### src/rtl/ntt_core_wmm_unfold_pcg_tail_outbuf.sv
// Tail output buffer: register FIFO turning CLBU avail beats into per-lane vld/rdy.
// Define NTT_TAIL_OUTBUF_OUT_REG_EN to add a 2-entry flop skid stage at the outputs.
module ntt_core_wmm_unfold_pcg_tail_outbuf #(
    parameter int OP_W      = 32,
    parameter int R         = 2,
    parameter int PSI       = 4,
    parameter int DEPTH     = 16,
    parameter int AF_MARGIN = 4,
    parameter int BPBS_ID_W = 8
) (
    input  logic                            clk,
    input  logic                            s_rst,
    input  logic [PSI-1:0][R-1:0][OP_W-1:0] clbu_tail_data,
    input  logic [PSI-1:0]                  clbu_tail_data_avail,
    input  logic                            clbu_tail_sob,
    input  logic                            clbu_tail_eob,
    input  logic                            clbu_tail_sol,
    input  logic                            clbu_tail_eol,
    input  logic [BPBS_ID_W-1:0]            clbu_tail_pbs_id,
    input  logic                            clbu_tail_ntt_bwd,
    input  logic                            clbu_tail_ctrl_avail,
    output logic [PSI-1:0][R-1:0][OP_W-1:0] ntt_acc_data,
    output logic [PSI-1:0][R-1:0]           ntt_acc_data_vld,
    input  logic [PSI-1:0][R-1:0]           ntt_acc_data_rdy,
    output logic                            ntt_acc_sob,
    output logic                            ntt_acc_eob,
    output logic                            ntt_acc_sol,
    output logic                            ntt_acc_eol,
    output logic [BPBS_ID_W-1:0]            ntt_acc_pbs_id,
    output logic                            ntt_acc_ntt_bwd,
    output logic                            ntt_acc_ctrl_vld,
    input  logic                            ntt_acc_ctrl_rdy,
    output logic                            tail_almost_full,
    output logic                            tail_ovf_err
);
    localparam int AW = $clog2(DEPTH);
    localparam int OW = AW + 2;

    typedef struct packed {
        logic [PSI-1:0][R-1:0][OP_W-1:0] data;
        logic                            sob;
        logic                            eob;
        logic                            sol;
        logic                            eol;
        logic [BPBS_ID_W-1:0]            pbs_id;
        logic                            ntt_bwd;
    } entry_t;

    entry_t                  mem [DEPTH];
    entry_t                  in_e;
    entry_t                  head;
    entry_t                  out_e;
    logic [AW:0]             wptr;
    logic [AW:0]             rptr;
    logic [AW:0]             fcnt;
    logic [OW-1:0]           occ;
    logic [OW-1:0]           occ_nxt;
    logic                    push;
    logic                    wr_en;
    logic                    f_rd;
    logic                    f_empty;
    logic                    f_full;
    logic                    full;
    logic                    out_empty;
    logic                    pop;
    logic [PSI-1:0][R-1:0]   sent;
    logic [PSI-1:0][R-1:0]   fire;
    logic                    ctrl_sent;
    logic                    ctrl_fire;

    assign in_e = '{data: clbu_tail_data, sob: clbu_tail_sob,
                    eob: clbu_tail_eob, sol: clbu_tail_sol,
                    eol: clbu_tail_eol, pbs_id: clbu_tail_pbs_id,
                    ntt_bwd: clbu_tail_ntt_bwd};

    assign push    = clbu_tail_ctrl_avail;
    assign f_empty = (wptr == rptr);
    assign f_full  = (wptr[AW] != rptr[AW]) && (wptr[AW-1:0] == rptr[AW-1:0]);
    assign fcnt    = wptr - rptr;
    assign head    = f_empty ? '0 : mem[rptr[AW-1:0]];
    // A push into a full buffer is kept only if the head leaves in the same cycle
    assign wr_en   = push && (!full || pop);
    assign occ_nxt = occ + OW'(wr_en) - OW'(pop);

`ifdef NTT_TAIL_OUTBUF_OUT_REG_EN
    entry_t     sk0;
    entry_t     sk1;
    logic [1:0] sk_cnt;

    assign f_rd      = !f_empty && (sk_cnt != 2'd2 || pop);
    assign out_empty = (sk_cnt == 2'd0);
    assign out_e     = sk0;
    assign occ       = {1'b0, fcnt} + OW'(sk_cnt);
    assign full      = (occ >= OW'(DEPTH));

    always_ff @(posedge clk) begin
        if (s_rst) begin
            sk0    <= '0;
            sk1    <= '0;
            sk_cnt <= 2'd0;
        end else begin
            unique case ({pop, f_rd})
                2'b01: begin
                    if (sk_cnt == 2'd0) sk0 <= head;
                    else                sk1 <= head;
                    sk_cnt <= sk_cnt + 2'd1;
                end
                2'b10: begin
                    sk0    <= (sk_cnt == 2'd2) ? sk1 : '0;
                    sk1    <= '0;
                    sk_cnt <= sk_cnt - 2'd1;
                end
                2'b11: begin
                    if (sk_cnt == 2'd2) begin
                        sk0 <= sk1;
                        sk1 <= head;
                    end else begin
                        sk0 <= head;
                    end
                end
                default: ;
            endcase
        end
    end
`else
    assign f_rd      = pop;
    assign out_empty = f_empty;
    assign out_e     = head;
    assign occ       = {1'b0, fcnt};
    assign full      = f_full;
`endif

    assign ntt_acc_data     = out_e.data;
    assign ntt_acc_sob      = out_e.sob;
    assign ntt_acc_eob      = out_e.eob;
    assign ntt_acc_sol      = out_e.sol;
    assign ntt_acc_eol      = out_e.eol;
    assign ntt_acc_pbs_id   = out_e.pbs_id;
    assign ntt_acc_ntt_bwd  = out_e.ntt_bwd;
    assign ntt_acc_data_vld = out_empty ? '0 : ~sent;
    assign ntt_acc_ctrl_vld = !out_empty && !ctrl_sent;

    assign fire      = ntt_acc_data_vld & ntt_acc_data_rdy;
    assign ctrl_fire = ntt_acc_ctrl_vld && ntt_acc_ctrl_rdy;
    assign pop       = !out_empty && (&(sent | fire)) && (ctrl_sent || ctrl_fire);

    always_ff @(posedge clk) begin
        if (wr_en) mem[wptr[AW-1:0]] <= in_e;
    end

    always_ff @(posedge clk) begin
        if (s_rst) begin
            wptr             <= '0;
            rptr             <= '0;
            sent             <= '0;
            ctrl_sent        <= 1'b0;
            tail_almost_full <= 1'b0;
            tail_ovf_err     <= 1'b0;
        end else begin
            if (wr_en) wptr <= wptr + 1'b1;
            if (f_rd)  rptr <= rptr + 1'b1;
            if (pop) begin
                sent      <= '0;
                ctrl_sent <= 1'b0;
            end else begin
                sent      <= sent | fire;
                ctrl_sent <= ctrl_sent || ctrl_fire;
            end
            if (push && !wr_en) tail_ovf_err <= 1'b1;
            tail_almost_full <= (occ_nxt >= OW'(DEPTH - AF_MARGIN));
        end
    end

    a_avail_match: assert property (@(posedge clk) disable iff (s_rst)
        clbu_tail_data_avail == {PSI{clbu_tail_ctrl_avail}});

endmodule
### config.mk
export PLATFORM = ihp-sg13g2
export DESIGN_NAME = ntt_core_wmm_unfold_pcg_tail_outbuf
export DESIGN_NICKNAME = d
export VERILOG_FILES = /design/src/rtl/ntt_core_wmm_unfold_pcg_tail_outbuf.sv
export SDC_FILE = /design/constraint.sdc
export NUM_CORES = 2
export LEC_CHECK = 0
export ABC_CLOCK_PERIOD_IN_PS = 2000
export BUFFER_PORTS_ARGS = -buffer_cell sg13g2_buf_2
export CAP_MARGIN = 10
export CELL_PAD_IN_SITES_DETAIL_PLACEMENT = 0
export CELL_PAD_IN_SITES_GLOBAL_PLACEMENT = 1
export CORE_MARGIN = 20
export CORE_UTILIZATION = 46
export DETAILED_ROUTE_END_ITERATION = 8
export HOLD_SLACK_MARGIN = 0.06
export PLACE_DENSITY = 0.79
export SETUP_SLACK_MARGIN = 0.2
export SYNTH_ARGS = -nofsm -noshare
export SYNTH_HDL_FRONTEND = slang
export SYNTH_MEMORY_MAX_BITS = 65536
export SYNTH_SLANG_ARGS = --single-unit
### constraint.sdc
create_clock -name clk -period 2 [get_ports clk]
set_clock_uncertainty 0.1 [all_clocks]
set_input_delay 0.4 -clock clk [delete_from_list [all_inputs] [get_ports clk]]
set_output_delay 0.4 -clock clk [all_outputs]
set_load 0.01 [all_outputs]
### ihp-sg13g2_excerpts/config.mk
# From ihp-sg13g2/config.mk (excerpt)
# The design's config.mk overrides what is set with ?=.
export DONT_USE_CELLS += \
sg13g2_lgcp_1 \
sg13g2_sighold \
sg13g2_slgcp_1 \
sg13g2_dfrbp_2
export IO_PLACER_V ?= Metal2
export IO_PLACER_H ?= Metal3
export CORE_MARGIN ?= 17.5
export PLACE_DENSITY ?= 0.65
export MIN_ROUTING_LAYER    ?= Metal2
export MAX_ROUTING_LAYER    ?= Metal5
### ihp-sg13g2_excerpts/tech.lef
# From ihp-sg13g2/lef/sg13g2_tech.lef (excerpt)
LAYER Metal2
  TYPE ROUTING ;
  DIRECTION VERTICAL ;
  PITCH 0.48 ;
  WIDTH 0.20 ;
END Metal2
LAYER Metal3
  TYPE ROUTING ;
  DIRECTION HORIZONTAL ;
  PITCH 0.42 ;
  WIDTH 0.20 ;
END Metal3
LAYER Metal4
  TYPE ROUTING ;
  DIRECTION VERTICAL ;
  PITCH 0.48 ;
  WIDTH 0.20 ;
END Metal4
LAYER Metal5
  TYPE ROUTING ;
  DIRECTION HORIZONTAL ;
  PITCH 0.42 ;
  WIDTH 0.20 ;
END Metal5
# From ihp-sg13g2/lef/sg13g2_stdcell.lef (excerpt)
SITE CoreSite
  CLASS CORE ;
  SIZE 0.48 BY 3.78 ;
END CoreSite
### ihp-sg13g2_excerpts/setRC.tcl
# From ihp-sg13g2/setRC.tcl (excerpt)
# Resistance in kohm and capacitance in pF, per um of wire. Final timing uses extracted values instead.
set_layer_rc -layer Metal2 -resistance 2.53519E-03 -capacitance 1.69121E-04
set_layer_rc -layer Metal3 -resistance 1.54329E-03 -capacitance 1.82832E-04
set_layer_rc -layer Metal4 -resistance 6.31424E-04 -capacitance 1.66454E-04
set_layer_rc -layer Metal5 -resistance 6.84051E-04 -capacitance 8.57431E-05
set_wire_rc -signal -resistance 2.07259E-03 -capacitance 1.73072E-04
set_wire_rc -clock -resistance 2.48603E-03 -capacitance 1.44812E-04
### ihp-sg13g2_excerpts/cells.lib
/* Parts of the Liberty data used for synthesis and timing (excerpt, values as in the source).
   Cells: for some kinds of gate, the type with the most instances after synthesis. It also covers
   part of the worst setup path after layout. Some of that path's arcs have their delay table, with
   only the index points near the path's slews and loads. Where several tables fit an arc's edges,
   the slowest sets its delay; tables that set no delay on this path are left out. Further tables
   are examples, with their first few index points only. Other cells, attributes and tables are
   omitted. */
/* ihp-sg13g2/lib/sg13g2_stdcell_typ_1p20V_25C.lib */
library (sg13g2_stdcell_typ_1p20V_25C) {
  delay_model : table_lookup;
  capacitive_load_unit (1,pf);
  leakage_power_unit : "1pW";
  time_unit : "1ns";
  voltage_unit : "1V";
  nom_temperature : 25;
  nom_voltage : 1.2;
  operating_conditions (sg13g2_stdcell_typ_1p20V_25C) {
    process : 1;
    temperature : 25;
    voltage : 1.2;
  }
  power_lut_template (POWER_7x7ds1) {
    variable_1 : input_transition_time;
    variable_2 : total_output_net_capacitance;
  }
  lu_table_template (TIMING_DELAY_7x7ds1) {
    variable_1 : input_net_transition;
    variable_2 : total_output_net_capacitance;
  }
  power_lut_template (passive_POWER_7x1ds1) {
    variable_1 : input_transition_time;
  }
  cell (sg13g2_and2_1) {
    area : 9.072;
    cell_leakage_power : 137.61;
    pin (X) {
      direction : "output";
      function : "(A*B)";
    }
    pin (A) {
      direction : "input";
      capacitance : 0.00254256;
    }
    pin (B) {
      direction : "input";
      capacitance : 0.00253612;
    }
  }
  cell (sg13g2_buf_1) {
    area : 7.2576;
    cell_leakage_power : 110.317;
    pin (X) {
      direction : "output";
      function : "A";
    }
    pin (A) {
      direction : "input";
      capacitance : 0.00226339;
    }
  }
  cell (sg13g2_buf_4) {
    area : 14.5152;
    pin (X) {
      direction : "output";
      function : "A";
      timing () {
        related_pin : "A";
        timing_sense : positive_unate;
        timing_type : combinational;
        cell_rise (TIMING_DELAY_7x7ds1) {
          index_1 ("0.0966, 0.174");
          index_2 ("0.001, 0.0936, 0.156");
          values ( \
            "0.112562, 0.189354, 0.233147", \
            "0.142069, 0.221334, 0.264958" \
          );
        }
      }
    }
    pin (A) {
      direction : "input";
      capacitance : 0.00370215;
    }
  }
  cell (sg13g2_dfrbpq_1) {
    area : 48.9888;
    cell_leakage_power : 510.516;
    pin (Q) {
      direction : "output";
      function : "IQ";
    }
    pin (CLK) {
      direction : "input";
      capacitance : 0.00276968;
      internal_power () {
        rise_power (passive_POWER_7x1ds1) {
          index_1 ("0.0186, 0.0966");
          values ( \
            "0.0110468, 0.0106605" \
          );
        }
      }
    }
    pin (D) {
      direction : "input";
      capacitance : 0.00141962;
    }
    pin (RESET_B) {
      direction : "input";
      capacitance : 0.00508666;
    }
    ff (IQ,IQN) {
      clear : "RESET_B'";
      clocked_on : "CLK";
      next_state : "D";
    }
  }
  cell (sg13g2_mux2_1) {
    area : 18.144;
    cell_leakage_power : 246.339;
    pin (X) {
      direction : "output";
      function : "(!S*A0)+(S*A1)";
      internal_power () {
        related_pin : "S";
        rise_power (POWER_7x7ds1) {
          index_1 ("0.0186, 0.0966, 0.174");
          index_2 ("0.001, 0.0234, 0.039");
          values ( \
            "0.00907677, 0.00945737, 0.00948487", \
            "0.00898543, 0.00934673, 0.00940513", \
            "0.00895423, 0.00924473, 0.00930633" \
          );
        }
      }
    }
    pin (A0) {
      direction : "input";
      capacitance : 0.00278055;
    }
    pin (A1) {
      direction : "input";
      capacitance : 0.00288461;
    }
    pin (S) {
      direction : "input";
      capacitance : 0.00505031;
    }
  }
  cell (sg13g2_nand4_1) {
    area : 10.8864;
    pin (Y) {
      direction : "output";
      function : "!(A*B*C*D)";
      timing () {
        related_pin : "C";
        timing_sense : negative_unate;
        timing_type : combinational;
        cell_fall (TIMING_DELAY_7x7ds1) {
          index_1 ("0.0186, 0.0966");
          index_2 ("0.001, 0.0234");
          values ( \
            "0.0791897, 0.257114", \
            "0.10484, 0.287102" \
          );
        }
      }
    }
    pin (A) {
      direction : "input";
      capacitance : 0.00287103;
    }
    pin (B) {
      direction : "input";
      capacitance : 0.00301034;
    }
    pin (C) {
      direction : "input";
      capacitance : 0.00302907;
    }
    pin (D) {
      direction : "input";
      capacitance : 0.00299934;
    }
  }
  cell (sg13g2_o21ai_1) {
    area : 9.072;
    pin (Y) {
      direction : "output";
      function : "!((A1+A2)*B1)";
      timing () {
        related_pin : "B1";
        timing_sense : negative_unate;
        timing_type : combinational;
        when : "(!A1 * A2)";
        cell_rise (TIMING_DELAY_7x7ds1) {
          index_1 ("0.0186, 0.0966");
          index_2 ("0.001, 0.0234, 0.039");
          values ( \
            "0.0262113, 0.103863, 0.156151", \
            "0.049992, 0.147256, 0.200681" \
          );
        }
      }
    }
    pin (A1) {
      direction : "input";
      capacitance : 0.00337155;
    }
    pin (A2) {
      direction : "input";
      capacitance : 0.0033406;
    }
    pin (B1) {
      direction : "input";
      capacitance : 0.00320963;
    }
  }
  cell (sg13g2_or2_1) {
    area : 9.072;
    pin (X) {
      direction : "output";
      function : "(A+B)";
      timing () {
        related_pin : "A";
        timing_sense : positive_unate;
        timing_type : combinational;
        cell_rise (TIMING_DELAY_7x7ds1) {
          index_1 ("0.0186, 0.0966");
          index_2 ("0.001, 0.0234, 0.039");
          values ( \
            "0.0563667, 0.122341, 0.165774", \
            "0.0935304, 0.160028, 0.203514" \
          );
        }
      }
    }
    pin (A) {
      direction : "input";
      capacitance : 0.00246875;
    }
    pin (B) {
      direction : "input";
      capacitance : 0.00229712;
    }
  }
  cell (sg13g2_xor2_1) {
    area : 14.5152;
    pin (X) {
      direction : "output";
      function : "(A^B)";
      timing () {
        related_pin : "A";
        timing_sense : positive_unate;
        timing_type : combinational;
        when : "!B";
        cell_rise (TIMING_DELAY_7x7ds1) {
          index_1 ("0.0186, 0.0966");
          index_2 ("0.001, 0.0234");
          values ( \
            "0.0718354, 0.20564", \
            "0.108702, 0.241829" \
          );
        }
      }
    }
    pin (A) {
      direction : "input";
      capacitance : 0.00574527;
    }
    pin (B) {
      direction : "input";
      capacitance : 0.00513561;
    }
  }
}
=== Use of the excerpt's cells after synthesis ===
{| class="wikitable"
|+ Cells by type
! cell type !! count !! total area (um2)
|-
| dfrbpq_1 || 4,329 || 212,072.5
|-
| mux2_1 || 4,304 || 78,091.8
|-
| buf_1 || 795 || 5,769.8
|-
| and2_1 || 273 || 2,476.7
|-
| buf_4 || 106 || 1,538.6
|-
| o21ai_1 || 10 || 90.7
|-
| xor2_1 || 8 || 116.1
|-
| or2_1 || 7 || 63.5
|-
| nand4_1 || 3 || 32.7
|-
| other types (24) || 1,973 || 62,725.6
|-
| total || 11,808 || 362,977.9
|}

=== Slew, load and delay along the final worst setup path ===
With extracted wires. A load is pins plus wire; the timer also models wire resistance, so a delay can differ from the table's value at that load.

* Path kind: register to register
* Clock arrival at the launching flip-flop: 0.5723 ns

{| class="wikitable"
|+ Arc by arc
! cell type !! pins !! edge in and out !! wire delay to the input (ns) !! input transition (ns) !! load capacitance (pF) !! cell delay (ns) !! output arrival (ns)
|-
| dfrbpq_2 || CLK->Q || rise->rise || 0.0000 || 0.0278 || 0.0178 || 0.1981 || 0.7704
|-
| xor2_1 || A->X || rise->rise || 0.0004 || 0.0488 || 0.0061 || 0.1166 || 0.8874
|-
| buf_1 || A->X || rise->rise || 0.0000 || 0.0776 || 0.0056 || 0.0885 || 0.9760
|-
| buf_1 || A->X || rise->rise || 0.0001 || 0.0340 || 0.0069 || 0.0736 || 1.0497
|-
| buf_1 || A->X || rise->rise || 0.0001 || 0.0375 || 0.0043 || 0.0674 || 1.1172
|-
| buf_1 || A->X || rise->rise || 0.0000 || 0.0277 || 0.0035 || 0.0610 || 1.1782
|-
| buf_1 || A->X || rise->rise || 0.0000 || 0.0245 || 0.0058 || 0.0664 || 1.2446
|-
| buf_1 || A->X || rise->rise || 0.0001 || 0.0330 || 0.0050 || 0.0677 || 1.3123
|-
| buf_1 || A->X || rise->rise || 0.0000 || 0.0302 || 0.0036 || 0.0622 || 1.3746
|-
| buf_1 || A->X || rise->rise || 0.0000 || 0.0247 || 0.0066 || 0.0688 || 1.4434
|-
| buf_1 || A->X || rise->rise || 0.0001 || 0.0361 || 0.0034 || 0.0642 || 1.5077
|-
| buf_1 || A->X || rise->rise || 0.0000 || 0.0244 || 0.0034 || 0.0591 || 1.5669
|-
| (+15 left out) || - || - || - || - || - || - || -
|-
| buf_2 || A->X || rise->rise || 0.0000 || 0.0260 || 0.0087 || 0.0714 || 2.6156
|-
| buf_2 || A->X || rise->rise || 0.0001 || 0.0293 || 0.0036 || 0.0651 || 2.6808
|-
| buf_2 || A->X || rise->rise || 0.0000 || 0.0201 || 0.0060 || 0.0645 || 2.7453
|-
| buf_1 || A->X || rise->rise || 0.0001 || 0.0241 || 0.0035 || 0.0593 || 2.8047
|-
| buf_1 || A->X || rise->rise || 0.0000 || 0.0242 || 0.0044 || 0.0621 || 2.8668
|-
| buf_1 || A->X || rise->rise || 0.0000 || 0.0276 || 0.0051 || 0.0656 || 2.9324
|-
| buf_1 || A->X || rise->rise || 0.0000 || 0.0304 || 0.0045 || 0.0650 || 2.9975
|-
| buf_1 || A->X || rise->rise || 0.0000 || 0.0282 || 0.0047 || 0.0646 || 3.0622
|-
| or2_1 || A->X || rise->rise || 0.0000 || 0.0288 || 0.0040 || 0.0702 || 3.1324
|-
| nand4_1 || C->Y || rise->fall || 0.0000 || 0.0330 || 0.0044 || 0.1107 || 3.2432
|-
| o21ai_1 || B1->Y || fall->rise || 0.0000 || 0.0899 || 0.0077 || 0.0764 || 3.3196
|-
| buf_4 || A->X || rise->rise || 0.0001 || 0.1132 || 0.0299 || 0.1426 || 3.4622
|}

* Arrival: 3.4637 ns
* Data required time: 2.3513 ns
* Path slack: -1.1124 ns

==> flow_summary.ini <==
[setup_path]
crit_top_cell = buf_1
critPathBufInv = 34
startpoint_type = flop
cpPeakStageDelay_ns = 0.20
critPathKind = flop to flop
crit_slowest_cell = dfrbpq_2
path_max_fanout = 2
crit_arrival_ns = 3.46
crit_family = buffers and inverters
critPathRequiredTime_ns = 2.35
endpoint_kind = flop

[die]
die_w_um = 928
fp.coreArea_mm2 = 0.785
start_util_pct = 46.2
io_pins = 565
tap_cells = 0
die_y_um = 928
rows = 234
die_area_mm2 = 0.862

[placed_design]
hpwl_um = 532000
gp_congestion = 0.476
dp_worst_setup_slack_ns = -0.994
port_buffers = 560

[hold_path]
min_path_type = flop to flop

[routing]
avgViaCountPerCell = 5.82
route.detailed.drc = 0
postRouteAntennaNets = 0
route.metal4.wl_um = 3790
wl_metal2_um = 370000
drtIter0Drc = 3827
wl_metal3_um = 344000
dr_total_vias = 110439
drt_first_pass_iters = 5
wire_per_inst_um = 37.8
wirelength_um = 718000

[cells_and_area]
regArea_mm2 = 0.212
nets = 19220
multi_input_area_mm2 = 0.133
drive_gt1_share_pct = 15.7
syn2layout_area_growth_pct = 30.0
nFillCells = 35010

[timing]
period_needed_ns = 3.11
report.final.slew_viol_count = 0
rsz0062_at_grt = yes
worst_pin_slew_ns = 0.449
fin_ws_ns = -1.11
worst_hold_slack_ns = 0.204
fin_tns_setup_ns = -1299.26
finalCritPeriodShare_pct = 156
final_hold_viol_count = 0
drv_fanout = 4
setup_viol = 4580
maxSlewHeadroom_pct = 82.1
fmax_mhz = 321

[power]
power_per_cell_area_mw_per_mm2 = 492
total_power_mw = 232
ir_drop_uv = 14800
p_leak_nw = 24100

[synth]
ys_seq_area_share_pct = 58.4
synth_top_area_cell = dfrbpq_1
yosys.area_share.simple_pct = 0.924
yosysUniqueCellTypes = 33
syn_area_mm2 = 0.363
yosysWarnings = 1
synthFlopType = dfrbpq_1
synthMuxAreaShare_pct = 35.6
synth_seq_cells = 4329
yosys.cell_count.top_type = dfrbpq_1
synth_xor_xnor_area_share_pct = 0.0600
synth_top_cell_area_share_pct = 58.4
synth_area_leaders = dfrbpq_1 58%, mux2_1 22%, mux4_1 14%
synth_comb_area_leader = multiplexers
synth.avg_cell_area_um2 = 30.7
synth_commonest_cells = 4329 x dfrbpq_1, 4304 x mux2_1, 1345 x mux4_1
netlist_instances = 11808
synth_compound_area_share_pct = 0.0795

[clock_network]
htreeDepth = 7
tritoncts = done
clock-root-buffer = buf_16
cts.sinks = 4329
cts_buffer_depth = 5
clk_latency_ns = 0.58
cts_buffers = 739
clkTransAtPathRegs_ns = 0.03

[global_routing]
grt_pass1_vias = 125170
grt-ovfl-total = 0
grt_max_degree = 17
antenna_found_initial = 41
grt.total_usage_pct = 10.5
grt_pass1_wl_um = 1040000

[outcome]
status = finished with violations
violations = fanout limit, setup timing

[run]
max-cap-violations = 0
-- worst min-delay path, cell delays in order, from the launching register on --
cell and delay [ns]:
dfrbpq_1 0.19, a21oi_1 0.05, nor2_1 0.03
-- cells by family (layout without fill, tap and decap cells) --
logic type | count (synthesis) | after routing
muxes | 5649 | 5649
AOI/OAI and AO/OA | 30 | 30
xor gates and xnor gates | 15 | 15
other | 1 | 4336
buffers and inverters | 1415 | 4244
and+or+nand+nor | 369 | 369
DFF | 4329 | 4329
-- registers in the layout (all words and copies together), names as in the netlist, named ones only --
name,count
tail_almost_full,1
sent,8
mem,4304
tail_ovf_err,1
wptr,5
ctrl_sent,1
rptr,5
-- path summary, 6_finish.rpt --
path / start / endpoint / slack [ns] / cells past startpoint
hold reg to reg: sent[3] / sent[3] / 0.20 / 2
hold / removal: sent[3] / sent[3] / 0.20 / 2
setup reg to reg: wptr[3] / tail_almost_full / -1.11 / 38
setup / recovery: wptr[3] / tail_almost_full / -1.11 / 38
-- placed cells by master, fill, tap and decap left out, types with 241 or more instances in the layout --
master,n
and2_1,241
dfrbpq_1,4324
buf_16,1232
buf_8,680
mux2_1,4304
buf_2,806
tiehi,4329
mux4_1,1345
buf_1,952
dlygate4sd3_1,378
-- metrics by stage --
stage	util, %	instance area [um2]	std cells
2_1_floorplan	-	400000	16136
3_3_place_gp	53.2	418000	17558
3_5_place_dp	53.2	418000	17569
4_1_cts	59.3	466000	18828
5_1_grt	60.1	472000	18969
6_report	60.1	472000	18972
-- power breakdown --
group          total, mW  internal [mW]  switching (mW)
clock network       83.4           56.0            27.4
registers            132            129            3.00
logic               17.1           10.8            6.36
total                232            195            36.8
-- timing repair --
action | CTS | global route
hold buffers | 373 | 5
hold endpoints to repair | 3971 | 7
endpoints found under the setup margin | 4590 | 4608
setup buffers | 115 | 132
resized for setup | 506 | 381
pin swaps | 86 | 63
-- area by class of cell --
type	instances	share of cell area, %
clock buffers	770	7.40
multi-input cells	6063	28.2
repair buffers	3471	12.8
tie cells	4329	6.66
diodes	7	0.00807
flip-flops and latches	4329	44.9
clock inverters	1	0.00154
inverters	2	0.00231
-- per-layer routing --
metal   vias to the layer above  GRT usage [%]  share of wire (%)
Metal1                    58818              -                  -
Metal2                    50975           23.5                 51
Metal3                      591           18.7                 48
Metal4                       55         0.0239               0.53
Metal5                        -              0              0.059
Power figures use the tool's default switching activity.
